$ cat src/rtl/uart_rx_ctrl.sv
// UART receive controller: samples a filtered serial line at mid-bit, assembles
// start/data/parity/stop framing and hands bytes out over a valid/ready handshake.
module uart_rx_ctrl #(
    parameter int CLKS_PER_BIT = 868,
    parameter int DATA_BITS    = 8,
    parameter int PARITY_EN    = 0,
    parameter int PARITY_ODD   = 0
) (
    input  logic       clk,
    input  logic       rst,
    input  logic       rxd_filtered,
    input  logic       rx_ready,
    output logic [7:0] rx_data,
    output logic       rx_valid,
    output logic       rx_perr,
    output logic       frame_err,
    output logic       overrun_err,
    output logic       busy
);

    localparam logic [15:0] LAST_CNT = 16'(CLKS_PER_BIT - 1);
    localparam logic [15:0] MID_CNT  = 16'(CLKS_PER_BIT / 2);
    localparam logic [2:0]  LAST_IDX = 3'(DATA_BITS - 1);
    localparam logic        ODD_BIT  = (PARITY_ODD != 0);
    localparam logic        PAR_ON   = (PARITY_EN != 0);

    typedef enum logic [2:0] {
        WAIT_IDLE,
        IDLE,
        START,
        DATA,
        PARITY,
        STOP
    } state_t;

    state_t                 state_reg;
    logic [15:0]            cnt_reg;
    logic [2:0]             idx_reg;
    logic [DATA_BITS-1:0]   shift_reg;
    logic [DATA_BITS-1:0]   data_reg;
    logic                   perr_reg;
    logic                   rx_perr_reg;
    logic                   valid_reg;
    logic                   ferr_reg;
    logic                   ovr_reg;
    logic                   busy_reg;

    logic                   bit_done;
    logic [DATA_BITS-1:0]   shift_next;
    logic                   par_calc;

    assign bit_done   = (cnt_reg == LAST_CNT);
    assign shift_next = {rxd_filtered, shift_reg[DATA_BITS-1:1]};
    // Nonzero when the data plus parity bit violate the configured parity sense.
    assign par_calc   = (^shift_reg) ^ rxd_filtered ^ ODD_BIT;

    always_ff @(posedge clk or negedge rst) begin
        if (!rst) begin
            state_reg   <= WAIT_IDLE;
            cnt_reg     <= '0;
            idx_reg     <= '0;
            shift_reg   <= '0;
            data_reg    <= '0;
            perr_reg    <= 1'b0;
            rx_perr_reg <= 1'b0;
            valid_reg   <= 1'b0;
            ferr_reg    <= 1'b0;
            ovr_reg     <= 1'b0;
            busy_reg    <= 1'b0;
        end else begin
            ferr_reg <= 1'b0;
            ovr_reg  <= 1'b0;
            if (valid_reg && rx_ready) begin
                valid_reg <= 1'b0;
            end
            case (state_reg)
                WAIT_IDLE: begin
                    if (rxd_filtered) begin
                        state_reg <= IDLE;
                    end
                end
                IDLE: begin
                    if (!rxd_filtered) begin
                        state_reg <= START;
                        cnt_reg   <= '0;
                        busy_reg  <= 1'b1;
                    end
                end
                START: begin
                    if (cnt_reg == MID_CNT) begin
                        cnt_reg <= '0;
                        idx_reg <= '0;
                        if (!rxd_filtered) begin
                            state_reg <= DATA;
                        end else begin
                            state_reg <= IDLE;
                            busy_reg  <= 1'b0;
                        end
                    end else begin
                        cnt_reg <= cnt_reg + 16'd1;
                    end
                end
                DATA: begin
                    if (bit_done) begin
                        cnt_reg   <= '0;
                        shift_reg <= shift_next;
                        idx_reg   <= idx_reg + 3'd1;
                        if (idx_reg == LAST_IDX) begin
                            state_reg <= PAR_ON ? PARITY : STOP;
                        end
                    end else begin
                        cnt_reg <= cnt_reg + 16'd1;
                    end
                end
                PARITY: begin
                    if (bit_done) begin
                        cnt_reg   <= '0;
                        perr_reg  <= par_calc;
                        state_reg <= STOP;
                    end else begin
                        cnt_reg <= cnt_reg + 16'd1;
                    end
                end
                STOP: begin
                    if (bit_done) begin
                        cnt_reg  <= '0;
                        busy_reg <= 1'b0;
                        if (rxd_filtered) begin
                            // Leave at mid-stop so a back-to-back start edge is still caught.
                            state_reg <= IDLE;
                            if (!valid_reg || rx_ready) begin
                                valid_reg   <= 1'b1;
                                data_reg    <= shift_reg;
                                rx_perr_reg <= PAR_ON & perr_reg;
                            end else begin
                                ovr_reg <= 1'b1;
                            end
                        end else begin
                            state_reg <= WAIT_IDLE;
                            ferr_reg  <= 1'b1;
                        end
                    end else begin
                        cnt_reg <= cnt_reg + 16'd1;
                    end
                end
                default: begin
                    state_reg <= WAIT_IDLE;
                    busy_reg  <= 1'b0;
                end
            endcase
        end
    end

    genvar gi;
    generate
        for (gi = 0; gi < 8; gi++) begin : g_data
            if (gi < DATA_BITS) begin : g_used
                assign rx_data[gi] = data_reg[gi];
            end else begin : g_pad
                assign rx_data[gi] = 1'b0;
            end
        end
    endgenerate

    assign rx_valid    = valid_reg;
    assign rx_perr     = rx_perr_reg;
    assign frame_err   = ferr_reg;
    assign overrun_err = ovr_reg;
    assign busy        = busy_reg;

endmodule
$ cat config.mk
export PLATFORM = asap7
export DESIGN_NAME = uart_rx_ctrl
export DESIGN_NICKNAME = d
export VERILOG_FILES = /design/src/rtl/uart_rx_ctrl.sv
export SDC_FILE = /design/constraint.sdc
export NUM_CORES = 1
export LEC_CHECK = 0
export ABC_AREA = 0
export BUFFER_PORTS_ARGS = -buffer_cell BUFx2_ASAP7_75t_R
export CAP_MARGIN = 15
export CORE_MARGIN = 1
export CORE_UTILIZATION = 35
export CORNER = BC
export CTS_CLUSTER_DIAMETER = 40
export CTS_CLUSTER_SIZE = 12
export DETAILED_ROUTE_END_ITERATION = 16
export SKIP_CTS_REPAIR_TIMING = 1
export SYNTH_ARGS = -nofsm -noshare
export SYNTH_HDL_FRONTEND = slang
export SYNTH_SLANG_ARGS = --single-unit
$ cat constraint.sdc
# times in ps, capacitances in fF
create_clock -name clk -period 750 [get_ports clk]
set_clock_uncertainty 20 [all_clocks]
set_input_delay 150 -clock clk [delete_from_list [all_inputs] [get_ports clk]]
set_output_delay 150 -clock clk [all_outputs]
set_load 2 [all_outputs]
==> run_summary.xml, run 1 <==
<?xml version="1.0" encoding="UTF-8"?>
<metrics>
  <group name="timing">
    <metric name="finalSetupViolations" unit="">0</metric>
    <metric name="maxSlewViolCount" unit="">0</metric>
    <metric name="finalWorstPathRequiredPeriod" unit="ps">343</metric>
    <metric name="period_share" unit="%">45.7</metric>
    <metric name="timing_worst_slew_pin_value" unit="ps">148</metric>
    <metric name="grt_setup_unrepaired" unit="">no</metric>
    <metric name="fmax" unit="MHz">2920</metric>
    <metric name="normalized_max_slew_margin" unit="%">53.6</metric>
    <metric name="finalWorstSetupSlack" unit="ps">407</metric>
    <metric name="hold_viol" unit="">0</metric>
    <metric name="timing.setup.tns" unit="ps">0</metric>
  </group>
  <group name="route">
    <metric name="detail_route.wl_per_cell" unit="um">1.50</metric>
    <metric name="drt-pass1-iter-count" unit="">2</metric>
    <metric name="dr_wl_m3" unit="um">252</metric>
    <metric name="route.layer.m2.wl" unit="um">230</metric>
    <metric name="wl" unit="um">532</metric>
    <metric name="detail-route-antenna-nets" unit="">0</metric>
    <metric name="drt_iter0_drc" unit="">57</metric>
    <metric name="vias" unit="">2205</metric>
    <metric name="route.detailed.drc" unit="">0</metric>
    <metric name="m4_wirelength" unit="um">37</metric>
    <metric name="avgViaCountPerCell" unit="">6.23</metric>
  </group>
  <group name="layout">
    <metric name="cell_area_after_layout" unit="sq um">37.8</metric>
    <metric name="fillers" unit="">469</metric>
    <metric name="area_delta_synth_final" unit="%">15.3</metric>
    <metric name="design.final.nets" unit="">287</metric>
    <metric name="post_route_cells_drive_above_1_share" unit="%">20.8</metric>
    <metric name="finalCoreUtilization" unit="%">41.7</metric>
    <metric name="largest_register_ff_count" unit="">16</metric>
    <metric name="antenna_cells_inserted" unit="">0</metric>
  </group>
  <group name="clocking">
    <metric name="clock_buffer_count_from_cts" unit="">5</metric>
    <metric name="insertion_delay" unit="ps">40</metric>
    <metric name="cts-root-buf" unit="">BUFx2_ASAP7_75t_R</metric>
    <metric name="numClockSinks" unit="">42</metric>
    <metric name="h_tree_levels" unit="">2</metric>
    <metric name="tritoncts_clock_tree" unit="">built</metric>
    <metric name="clk_path_buf_depth" unit="">2</metric>
    <metric name="path_clk_slew" unit="ps">29</metric>
  </group>
  <group name="power">
    <metric name="switching_share" unit="%">28.0</metric>
    <metric name="fin_total_pwr" unit="uW">112</metric>
    <metric name="power_density" unit="nW/um^2">2970</metric>
    <metric name="p_int" unit="uW">80.9</metric>
    <metric name="power_spent_charging_and_discharging_nets" unit="uW">31.5</metric>
    <metric name="power.share.combinational" unit="%">4.1</metric>
    <metric name="ir_drop" unit="uV">970</metric>
    <metric name="share_of_total_power_in_the_clock_network" unit="%">47.2</metric>
    <metric name="register_share_of_total_power" unit="%">48.7</metric>
    <metric name="static-leakage-power" unit="uW">0.0200</metric>
  </group>
  <group name="floorplan">
    <metric name="die_width" unit="um">11.7</metric>
    <metric name="placeableCoreArea" unit="sq um">90.8</metric>
    <metric name="rows" unit="">35</metric>
    <metric name="floorplan.io_pins" unit="">17</metric>
    <metric name="die-area" unit="sq um">136</metric>
    <metric name="starting_density" unit="%">36.1</metric>
    <metric name="fp.dieH" unit="um">11.7</metric>
  </group>
  <group name="setup_path">
    <metric name="r2r-start" unit="">state_reg[1]</metric>
    <metric name="rrSetupSlack" unit="ps">452</metric>
    <metric name="reg_to_reg_end" unit="">cnt_reg[15]</metric>
    <metric name="path_class" unit="">in2reg</metric>
    <metric name="worst-endpoint-required" unit="ps">757</metric>
    <metric name="crit_path_end_kind" unit="">register</metric>
    <metric name="critical_path_peak_fanout" unit="">9</metric>
    <metric name="critPathLaunchType" unit="">input port</metric>
    <metric name="cp_data_arrival_time" unit="ps">350</metric>
    <metric name="reg2regPathDepth" unit="">6</metric>
  </group>
  <group name="synth">
    <metric name="yosys-top-cells-area" unit="">DFFASRHQNx1_ASAP7_75t_R 49%, AND3x1_ASAP7_75t_R 7.5%, AOI21x1_ASAP7_75t_R 6.8%, NAND2x1_ASAP7_75t_R 4.8%, AND2x2_ASAP7_75t_R 4.0%</metric>
    <metric name="synth_top_area_share" unit="%">48.5</metric>
    <metric name="post_synth_cell_types" unit="">30</metric>
    <metric name="syn_inst" unit="">229</metric>
    <metric name="post_synth_instance_area" unit="sq um">32.8</metric>
    <metric name="synth_async_sr_flop_share" unit="%">100</metric>
    <metric name="synth-seq-cells" unit="">42</metric>
    <metric name="synth_flop_cell" unit="">DFFASRHQNx1_ASAP7_75t_R</metric>
    <metric name="synth-seq-area-share" unit="%">48.5</metric>
    <metric name="postSynthAreaPerCell" unit="sq um">0.143</metric>
    <metric name="ys.warnings.count" unit="">1</metric>
    <metric name="synth.largest_area_cell" unit="">DFFASRHQNx1_ASAP7_75t_R</metric>
  </group>
  <group name="global_route">
    <metric name="grt_max_degree" unit="">43</metric>
    <metric name="grt_overflow_total" unit="">0</metric>
    <metric name="grt_use_total" unit="%">5.01</metric>
    <metric name="global_route_wire_length_before_repair" unit="um">908</metric>
    <metric name="first_global_vias" unit="">1965</metric>
  </group>
  <group name="worst_hold_path">
    <metric name="hp-class" unit="">reg2reg</metric>
    <metric name="hold_ep" unit="">shift_reg[0]</metric>
    <metric name="hold_path_depth" unit="">1</metric>
    <metric name="min-delay-start" unit="">shift_reg[0]</metric>
  </group>
  <group name="placement">
    <metric name="dp_hpwl" unit="um">383</metric>
    <metric name="detailedPlace.worstSlack" unit="ps">368</metric>
    <metric name="globalplace.congestion" unit="">0.539</metric>
    <metric name="dpl_cell_area" unit="sq um">37.0</metric>
    <metric name="io_buffers" unit="">15</metric>
  </group>
  <group name="run">
    <metric name="max_cap_viol_count" unit="">0</metric>
  </group>
  <group name="status">
    <metric name="outcome" unit="">finished clean</metric>
  </group>
</metrics>
==> per-stage QoR <==
stage | hold slack (ps) | cells
after global placement | 18.5 | 346
after detailed placement | 18.9 | 346
after CTS | 19.6 | 354
final | 19.0 | 354
after global routing | 21.1 | 354
after floorplan | 16.9 | 270
==> cells by family (layout without fill, tap and decap cells) <==
family / after synthesis / after routing / share of synthesized area [%]
compound gates: 43 / 43 / 14.9
xor+xnor: 3 / 3 / 1.47
simple gates: 106 / 106 / 29.4
buf+inv: 33 / 47 / 5.51
other cells: 2 / 43 / 0.267
flops: 42 / 42 / 48.5
==> power groups by stage <==
stage / clock [uW] / sequential (uW) / combinational (uW)
floorplan: 0 / 56.6 / 2.75
global placement: 0 / 56.6 / 4.60
detailed placement: 0 / 56.6 / 4.61
CTS: 54.1 / 54.8 / 4.58
global route: 56.1 / 54.8 / 5.04
finish: 53.1 / 54.8 / 4.56
==> routing by layer <==
layer | global-route usage, % | vias to the layer above | part of all wire (%)
M1 | - | 841 | -
M2 | 12.5 | 1260 | 43
M3 | 9.34 | 91 | 47
M4 | 1.45 | 13 | 7.0
M5 | 1.32 | 0 | 2.3
M6 | 0 | 0 | 0
M7 | 0 | - | 0
==> cell usage in the layout, fill, tap and decap left out, types with 4 or more instances in the layout <==
cell | Yosys | routed
OR4x1_ASAP7_75t_R | 5 | 5
OAI21x1_ASAP7_75t_R | 7 | 7
DFFASRHQNx1_ASAP7_75t_R | 42 | 42
AND4x1_ASAP7_75t_R | 7 | 7
OR2x2_ASAP7_75t_R | 9 | 9
NOR2x1_ASAP7_75t_R | 8 | 8
OA211x2_ASAP7_75t_R | 4 | 4
INVx1_ASAP7_75t_R | 24 | 24
AND3x1_ASAP7_75t_R | 28 | 28
OR3x1_ASAP7_75t_R | 10 | 10
TIEHIx1_ASAP7_75t_R | 1 | 42
NAND2x1_ASAP7_75t_R | 18 | 18
BUFx2_ASAP7_75t_R | 6 | 21
AOI21x1_ASAP7_75t_R | 19 | 19
AO21x1_ASAP7_75t_R | 8 | 8
AND2x2_ASAP7_75t_R | 15 | 15
==> cells in the mapped netlist (7+ instances only) <==
master                    n
OR3x1_ASAP7_75t_R        10
OAI21x1_ASAP7_75t_R       7
NAND2x1_ASAP7_75t_R      18
INVx1_ASAP7_75t_R        24
AOI21x1_ASAP7_75t_R      19
NOR2x1_ASAP7_75t_R        8
DFFASRHQNx1_ASAP7_75t_R  42
AO21x1_ASAP7_75t_R        8
OR2x2_ASAP7_75t_R         9
AND4x1_ASAP7_75t_R        7
AND2x2_ASAP7_75t_R       15
AND3x1_ASAP7_75t_R       28
==> critical path, stage by stage <==
cell                 delay [ps]
BUFx2_ASAP7_75t_R            19
OA211x2_ASAP7_75t_R          32
OR4x1_ASAP7_75t_R            36
OR5x1_ASAP7_75t_R            44
OR3x2_ASAP7_75t_R            33
OAI21x1_ASAP7_75t_R          10
AND3x2_ASAP7_75t_R           21
==> area by class of cell <==
class | count | area (sq um) | area share (%)
Tap cell | 70 | 2.04 | 5.39
Inverter | 24 | 1.05 | 2.77
Timing Repair Buffer | 15 | 1.09 | 2.89
Sequential cell | 42 | 15.9 | 42.1
Clock buffer | 8 | 0.846 | 2.24
Tie cell | 43 | 1.88 | 4.97
Multi-Input combinational cell | 152 | 15.0 | 39.7
==> how the worst max path moves through the flow <==
stage	startpoint	to	slack, ps	cells after the start
final	rxd_filtered	cnt_reg[15]	407	7
after global routing	rxd_filtered	cnt_reg[15]	405	7
after CTS	rxd_filtered	cnt_reg[15]	410	7
after detailed placement	rxd_filtered	cnt_reg[15]	368	7
after global placement	rxd_filtered	cnt_reg[15]	369	7
after floorplan	rxd_filtered	cnt_reg[15]	383	7
No activity file was read; power rests on OpenSTA's default activity.
==> run 2, diff against run 1 <==
Settings changed: ABC_AREA 0 to 1.
Clock period 750 ps to 330 ps, I/O delays scaled along.
==> run_summary.xml, run 2 <==
<?xml version="1.0" encoding="UTF-8"?>
<metrics>
  <group name="status">
    <metric name="outcome" unit="">finished clean</metric>
  </group>
  <group name="route">
    <metric name="drt-pass1-iter-count" unit="">2</metric>
    <metric name="wl" unit="um">743</metric>
    <metric name="m4_wirelength" unit="um">33</metric>
    <metric name="detail-route-antenna-nets" unit="">0</metric>
    <metric name="drt_iter0_drc" unit="">57</metric>
    <metric name="detail_route.wl_per_cell" unit="um">1.52</metric>
    <metric name="dr_wl_m3" unit="um">361</metric>
    <metric name="route.detailed.drc" unit="">0</metric>
    <metric name="avgViaCountPerCell" unit="">5.70</metric>
    <metric name="route.layer.m2.wl" unit="um">335</metric>
    <metric name="vias" unit="">2791</metric>
  </group>
  <group name="floorplan">
    <metric name="die_width" unit="um">13.3</metric>
    <metric name="starting_density" unit="%">36.0</metric>
    <metric name="floorplan.io_pins" unit="">17</metric>
    <metric name="fp.dieH" unit="um">13.3</metric>
    <metric name="die-area" unit="sq um">178</metric>
    <metric name="rows" unit="">41</metric>
    <metric name="placeableCoreArea" unit="sq um">125</metric>
  </group>
  <group name="setup_path">
    <metric name="worstPathCellList" unit="">INVx2 -&gt; NOR2x1 -&gt; INVx1 -&gt; NAND3x1 -&gt; NOR2x2 -&gt; NAND2x1 -&gt; OAI21x1</metric>
    <metric name="critPathLaunchType" unit="">register</metric>
    <metric name="rrSetupSlack" unit="ps">68</metric>
    <metric name="crit_path_end_kind" unit="">register</metric>
    <metric name="cp_data_arrival_time" unit="ps">281</metric>
    <metric name="path_class" unit="">reg2reg</metric>
    <metric name="timing.critical_path.slowest_cell_delay" unit="ps">65</metric>
    <metric name="critical_path_peak_fanout" unit="">23</metric>
    <metric name="reg_to_reg_end" unit="">cnt_reg[7]</metric>
    <metric name="worst-endpoint-required" unit="ps">349</metric>
    <metric name="reg2regPathDepth" unit="">7</metric>
    <metric name="worst_path_max_delay_cell" unit="">DFFASRHQNx1_ASAP7_75t_R</metric>
    <metric name="r2r-start" unit="">state_reg[0]</metric>
  </group>
  <group name="layout">
    <metric name="area_delta_synth_final" unit="%">10.8</metric>
    <metric name="fillers" unit="">661</metric>
    <metric name="largest_register_ff_count" unit="">16</metric>
    <metric name="design.final.nets" unit="">411</metric>
    <metric name="antenna_cells_inserted" unit="">0</metric>
    <metric name="post_route_cells_drive_above_1_share" unit="%">16.2</metric>
    <metric name="mostFrequentLayoutCells" unit="">71 x NAND2x1_ASAP7_75t_R, 55 x INVx1_ASAP7_75t_R, 52 x NOR2x1_ASAP7_75t_R</metric>
    <metric name="layout.cells.most_common" unit="">NAND2x1_ASAP7_75t_R</metric>
  </group>
  <group name="power">
    <metric name="p_int" unit="uW">308</metric>
    <metric name="switching_share" unit="%">56.7</metric>
    <metric name="power_spent_charging_and_discharging_nets" unit="uW">403</metric>
    <metric name="register_share_of_total_power" unit="%">25.8</metric>
    <metric name="share_of_total_power_in_the_clock_network" unit="%">16.6</metric>
    <metric name="ir_drop" unit="uV">6910</metric>
    <metric name="static-leakage-power" unit="uW">0.0240</metric>
    <metric name="power_density" unit="nW/um^2">14200</metric>
    <metric name="power.share.combinational" unit="%">57.6</metric>
    <metric name="fin_total_pwr" unit="uW">710</metric>
  </group>
  <group name="global_route">
    <metric name="global_route_wire_length_before_repair" unit="mm">1.26</metric>
    <metric name="grt_use_total" unit="%">5.55</metric>
    <metric name="grt_overflow_total" unit="">0</metric>
    <metric name="grt_max_degree" unit="">43</metric>
    <metric name="first_global_vias" unit="">2685</metric>
  </group>
  <group name="clocking">
    <metric name="clk_path_buf_depth" unit="">2</metric>
    <metric name="tritoncts_clock_tree" unit="">built</metric>
    <metric name="path_clk_slew" unit="ps">20</metric>
    <metric name="cts-root-buf" unit="">BUFx4_ASAP7_75t_R</metric>
    <metric name="clock_buffer_count_from_cts" unit="">5</metric>
    <metric name="numClockSinks" unit="">42</metric>
    <metric name="insertion_delay" unit="ps">44</metric>
    <metric name="h_tree_levels" unit="">2</metric>
  </group>
  <group name="placement">
    <metric name="globalplace.congestion" unit="">0.520</metric>
    <metric name="io_buffers" unit="">15</metric>
    <metric name="dp_hpwl" unit="um">568</metric>
    <metric name="detailedPlace.worstSlack" unit="ps">66.3</metric>
  </group>
  <group name="synth">
    <metric name="synth_async_sr_flop_share" unit="%">100</metric>
    <metric name="postSynthAreaPerCell" unit="sq um">0.126</metric>
    <metric name="yosys.cell_count.top_type" unit="">NAND2x1_ASAP7_75t_R</metric>
    <metric name="yosys-top-cells-area" unit="">DFFASRHQNx1_ASAP7_75t_R 35%, NAND2x1_ASAP7_75t_R 14%, OAI21x1_ASAP7_75t_R 11%, NOR2x1_ASAP7_75t_R 10%, INVx1_ASAP7_75t_R 5.3%</metric>
    <metric name="synth.cells.most_frequent" unit="">71 x NAND2x1_ASAP7_75t_R, 55 x INVx1_ASAP7_75t_R, 52 x NOR2x1_ASAP7_75t_R</metric>
    <metric name="syn_inst" unit="">356</metric>
    <metric name="synth_flop_cell" unit="">DFFASRHQNx1_ASAP7_75t_R</metric>
    <metric name="ys.warnings.count" unit="">1</metric>
    <metric name="post_synth_instance_area" unit="sq um">45.0</metric>
    <metric name="synth-seq-cells" unit="">42</metric>
    <metric name="post_synth_cell_types" unit="">31</metric>
    <metric name="synth.largest_area_cell" unit="">DFFASRHQNx1_ASAP7_75t_R</metric>
    <metric name="synth_top_area_share" unit="%">35.4</metric>
    <metric name="synth-seq-area-share" unit="%">35.4</metric>
  </group>
  <group name="timing">
    <metric name="maxSlewViolCount" unit="">0</metric>
    <metric name="finalSetupViolations" unit="">0</metric>
    <metric name="timing.setup.tns" unit="ps">0</metric>
    <metric name="normalized_max_slew_margin" unit="%">55.0</metric>
    <metric name="hold_viol" unit="">0</metric>
    <metric name="grt_setup_unrepaired" unit="">no</metric>
    <metric name="timing_worst_slew_pin_value" unit="ps">144</metric>
    <metric name="finalWorstPathRequiredPeriod" unit="ps">262</metric>
    <metric name="period_share" unit="%">79.5</metric>
    <metric name="finalWorstSetupSlack" unit="ps">67.5</metric>
    <metric name="timing.hold.ws" unit="ps">18.5</metric>
    <metric name="fmax" unit="MHz">3810</metric>
  </group>
  <group name="run">
    <metric name="max_cap_viol_count" unit="">0</metric>
  </group>
  <group name="worst_hold_path">
    <metric name="hold_ep" unit="">shift_reg[7]</metric>
    <metric name="hold_path_depth" unit="">2</metric>
    <metric name="hp-class" unit="">in2reg</metric>
    <metric name="min-delay-start" unit="">rxd_filtered</metric>
  </group>
</metrics>
run 2: cell types whose count changed after synthesis, sizes merged, moves of 9 or more:
cell,delta
INV,+36
OAI21,+34
OR3,-10
XOR2,+9
NOR2,+51
AND3,-25
NAND2,+60
AOI21,-10
run 2: power by group through the flow:
stage,sequential [uW],clock (uW),combinational [uW]
2_1_floorplan,176,0,403
3_3_place_gp,186,0,408
3_5_place_dp,187,0,411
4_1_cts,183,122,412
5_1_grt,185,129,430
6_report,183,118,409
run 2: kinds of logic (layout without fill, tap and decap cells):
group | count (synthesis) | count (layout) | synth area share (%)
simple gates | 163 | 163 | 34.9
buf+inv | 73 | 84 | 8.97
flops | 42 | 42 | 35.4
xor+xnor | 11 | 11 | 3.92
compound gates | 65 | 65 | 16.6
other cells | 2 | 43 | 0.194
run 2: worst max path at each step:
stage            startpoint  depth (start not counted)      endpoint  slack [ps]
4_1_cts        state_reg[0]                          8   cnt_reg[13]          69
3_3_place_gp   rxd_filtered                          6    cnt_reg[4]          69
6_report       state_reg[0]                          7    cnt_reg[7]          68
2_1_floorplan    cnt_reg[0]                          8  shift_reg[7]         104
3_5_place_dp   rxd_filtered                          6    cnt_reg[4]          66
5_1_grt        state_reg[0]                          8    cnt_reg[9]          58
run 2: critical path: cells and delay by family (launching register included):
family                 cells  cell delay, ps
AO/OA/AOI/OAI              1              11
buffers and inverters      2              33
flip-flops                 1              65
AND/OR/NAND/NOR            4             119
run 2: metal layers:
layer	global-route usage, %	part of all wire (%)
M7	0	0
M6	0	0
M5	1.21	1.6
M4	1.79	4.4
M3	11.1	49
M2	13.0	45
run 2: cell type report:
type | count | area, sq um | area share, %
multi-input combinational | 239 | 25.0 | 50.1
sequential | 42 | 15.9 | 31.9
inverter | 60 | 2.73 | 5.47
tap | 82 | 2.39 | 4.79
tie | 43 | 1.88 | 3.77
timing repair buffer | 16 | 1.18 | 2.37
clock buffer | 5 | 0.510 | 1.02
clock inverter | 3 | 0.292 | 0.585
run 2: metrics by stage:
stage / utilization (%) / std cells / cell area, sq um
CTS: 39.9 / 490 / 49.9
global route: 39.9 / 490 / 49.9
global placement: 39.3 / 482 / 49.1
detailed placement: 39.3 / 482 / 49.1
finish: 39.9 / 490 / 49.9
floorplan: - / 397 / 46.8
==> run 3, diff against run 2 <==
Clock period 330 ps to 230 ps, I/O delays scaled along.
==> run_summary.xml, run 3 (synthesis results as in run 2) <==
<?xml version="1.0" encoding="UTF-8"?>
<metrics>
  <group name="status">
    <metric name="outcome" unit="">finished clean</metric>
  </group>
  <group name="placement">
    <metric name="dp_hpwl" unit="um">617</metric>
    <metric name="io_buffers" unit="">15</metric>
    <metric name="globalplace.congestion" unit="">0.546</metric>
  </group>
  <group name="route">
    <metric name="avgViaCountPerCell" unit="">5.52</metric>
    <metric name="route.detailed.drc" unit="">0</metric>
    <metric name="detail_route.wl_per_cell" unit="um">1.49</metric>
    <metric name="vias" unit="">2891</metric>
    <metric name="drt-pass1-iter-count" unit="">2</metric>
    <metric name="drt_iter0_drc" unit="">53</metric>
    <metric name="wl" unit="um">779</metric>
    <metric name="detail-route-antenna-nets" unit="">0</metric>
  </group>
  <group name="setup_path">
    <metric name="cp_data_arrival_time" unit="ps">234</metric>
    <metric name="timing.critical_path.slowest_cell_delay" unit="ps">58</metric>
    <metric name="r2r-start" unit="">cnt_reg[0]</metric>
    <metric name="critPathLaunchType" unit="">register</metric>
    <metric name="critical_path_peak_fanout" unit="">5</metric>
    <metric name="reg_to_reg_end" unit="">cnt_reg[8]</metric>
    <metric name="worst-endpoint-required" unit="ps">241</metric>
    <metric name="worst_path_max_delay_cell" unit="">DFFASRHQNx1_ASAP7_75t_R</metric>
    <metric name="crit_path_end_kind" unit="">register</metric>
    <metric name="reg2regPathDepth" unit="">7</metric>
    <metric name="worstPathCellList" unit="">NOR2x2 -&gt; BUFx3 -&gt; NAND2x1 -&gt; NOR2x1 -&gt; XOR2x2 -&gt; NAND2x1 -&gt; OAI21x1</metric>
    <metric name="path_class" unit="">reg2reg</metric>
    <metric name="rrSetupSlack" unit="ps">7</metric>
    <metric name="cpMostUsedCell" unit="">NAND2x1_ASAP7_75t_R</metric>
  </group>
  <group name="floorplan">
    <metric name="placeableCoreArea" unit="sq um">125</metric>
    <metric name="starting_density" unit="%">36.0</metric>
    <metric name="rows" unit="">41</metric>
    <metric name="floorplan.io_pins" unit="">17</metric>
    <metric name="fp.dieH" unit="um">13.3</metric>
    <metric name="die_width" unit="um">13.3</metric>
    <metric name="die-area" unit="sq um">178</metric>
  </group>
  <group name="power">
    <metric name="power.share.combinational" unit="%">63.0</metric>
    <metric name="static-leakage-power" unit="uW">0.0283</metric>
    <metric name="power_spent_charging_and_discharging_nets" unit="uW">599</metric>
    <metric name="fin_total_pwr" unit="uW">1130</metric>
    <metric name="register_share_of_total_power" unit="%">21.8</metric>
    <metric name="share_of_total_power_in_the_clock_network" unit="%">15.1</metric>
    <metric name="ir_drop" unit="uV">10600</metric>
    <metric name="switching_share" unit="%">53.2</metric>
    <metric name="p_int" unit="uW">527</metric>
    <metric name="power_density" unit="nW/um^2">21200</metric>
  </group>
  <group name="layout">
    <metric name="mostFrequentLayoutCells" unit="">71 x NAND2x1_ASAP7_75t_R, 55 x INVx1_ASAP7_75t_R, 51 x NOR2x1_ASAP7_75t_R</metric>
    <metric name="post_route_cells_drive_above_1_share" unit="%">22.9</metric>
    <metric name="design.final.nets" unit="">445</metric>
    <metric name="area.sequential" unit="sq um">15.9</metric>
    <metric name="area_delta_synth_final" unit="%">18.0</metric>
    <metric name="largest_register_ff_count" unit="">16</metric>
    <metric name="layout.cells.most_common" unit="">NAND2x1_ASAP7_75t_R</metric>
    <metric name="fillers" unit="">662</metric>
    <metric name="multiInputGateArea" unit="sq um">25.0</metric>
    <metric name="antenna_cells_inserted" unit="">0</metric>
  </group>
  <group name="clocking">
    <metric name="numClockSinks" unit="">42</metric>
    <metric name="tritoncts_clock_tree" unit="">built</metric>
    <metric name="h_tree_levels" unit="">2</metric>
    <metric name="cts-root-buf" unit="">BUFx4_ASAP7_75t_R</metric>
    <metric name="insertion_delay" unit="ps">44</metric>
    <metric name="clock_buffer_count_from_cts" unit="">5</metric>
    <metric name="path_clk_slew" unit="ps">21</metric>
    <metric name="clk_path_buf_depth" unit="">2</metric>
  </group>
  <group name="timing">
    <metric name="period_share" unit="%">97.0</metric>
    <metric name="maxSlewViolCount" unit="">0</metric>
    <metric name="finalSetupViolations" unit="">0</metric>
    <metric name="timing.setup.tns" unit="ps">0</metric>
    <metric name="normalized_max_slew_margin" unit="%">57.1</metric>
    <metric name="finalWorstPathRequiredPeriod" unit="ps">223</metric>
    <metric name="timing_worst_slew_pin_value" unit="ps">137</metric>
    <metric name="hold_viol" unit="">0</metric>
    <metric name="timing.hold.ws" unit="ps">5.09</metric>
    <metric name="fmax" unit="MHz">4480</metric>
  </group>
  <group name="global_route">
    <metric name="grt_max_degree" unit="">43</metric>
    <metric name="grt_overflow_total" unit="">0</metric>
    <metric name="grt_use_total" unit="%">5.54</metric>
    <metric name="first_global_vias" unit="">2704</metric>
    <metric name="global_route_wire_length_before_repair" unit="mm">1.28</metric>
  </group>
  <group name="worst_hold_path">
    <metric name="hp-class" unit="">in2async</metric>
  </group>
  <group name="run">
    <metric name="max_cap_viol_count" unit="">0</metric>
  </group>
</metrics>
run 3: cell count changes in the layout (fill, tap and decap cells not counted):
| cell | before | now |
|---|---|---|
| NOR2x1_ASAP7_75t_R | 52 | 51 |
| BUFx3_ASAP7_75t_R | 1 | 30 |
| BUFx2_ASAP7_75t_R | 15 | 16 |
| BUFx6f_ASAP7_75t_R | 0 | 4 |
| NOR2x2_ASAP7_75t_R | 7 | 8 |
run 3: area by class of cell:
cell class	count	area share [%]
timing repair buffer	50	8.23
clock inverter	3	0.549
multi-input combinational	239	47.1
clock buffer	5	0.960
tie	43	3.54
inverter	60	5.13
sequential	42	30.0
tap	82	4.50
run 3: worst max-delay path, delay by kind of cell, from the launching register on:
kind	cells	cell delay (ps)
buffers and inverters	1	21
AND/OR/NAND/NOR	4	72
AO/OA/AOI/OAI	1	9
XOR/XNOR	1	27
flip-flops	1	58
run 3: worst max path at each step:
stage / slack (ps) / to / cells after the start / from
floorplan: 4 / shift_reg[7] / 8 / cnt_reg[0]
detailed placement: -2 / idx_reg[2] / 9 / cnt_reg[0]
global placement: 0.3 / idx_reg[2] / 9 / cnt_reg[0]
finish: 7 / cnt_reg[8] / 7 / cnt_reg[0]
global route: -0.5 / shift_reg[1] / 9 / cnt_reg[0]
CTS: -6 / idx_reg[2] / 9 / cnt_reg[0]
run 3: stage by stage:
stage | util, % | std cells | instance area [sq um] | setup WS, ps
final | 42.5 | 524 | 53.1 | 6.85
after global routing | 42.5 | 524 | 53.1 | -0.488
after CTS | 41.7 | 513 | 52.1 | -5.58
after detailed placement | 41.0 | 505 | 51.3 | -1.82
after global placement | 41.0 | 505 | 51.3 | 0.341
after floorplan | - | 397 | 46.8 | 3.58
run 3: layer usage:
metal | track usage (%) | wire [um] | part of all wire (%) | vias up
M7 | 0 | 0 | 0 | -
M6 | 0 | 0 | 0 | 0
M5 | 1.16 | 12 | 1.5 | 0
M4 | 1.32 | 43 | 5.5 | 13
M3 | 11.2 | 391 | 50 | 87
M2 | 13.3 | 332 | 43 | 1581
M1 | - | - | - | 1210
run 3: power groups by stage:
stage          Clock, uW  Combinational, uW  Sequential [uW]
2_1_floorplan          0                579              252
3_3_place_gp           0                682              253
3_5_place_dp           0                686              254
4_1_cts              175                688              248
5_1_grt              185                741              249
6_report             170                710              246
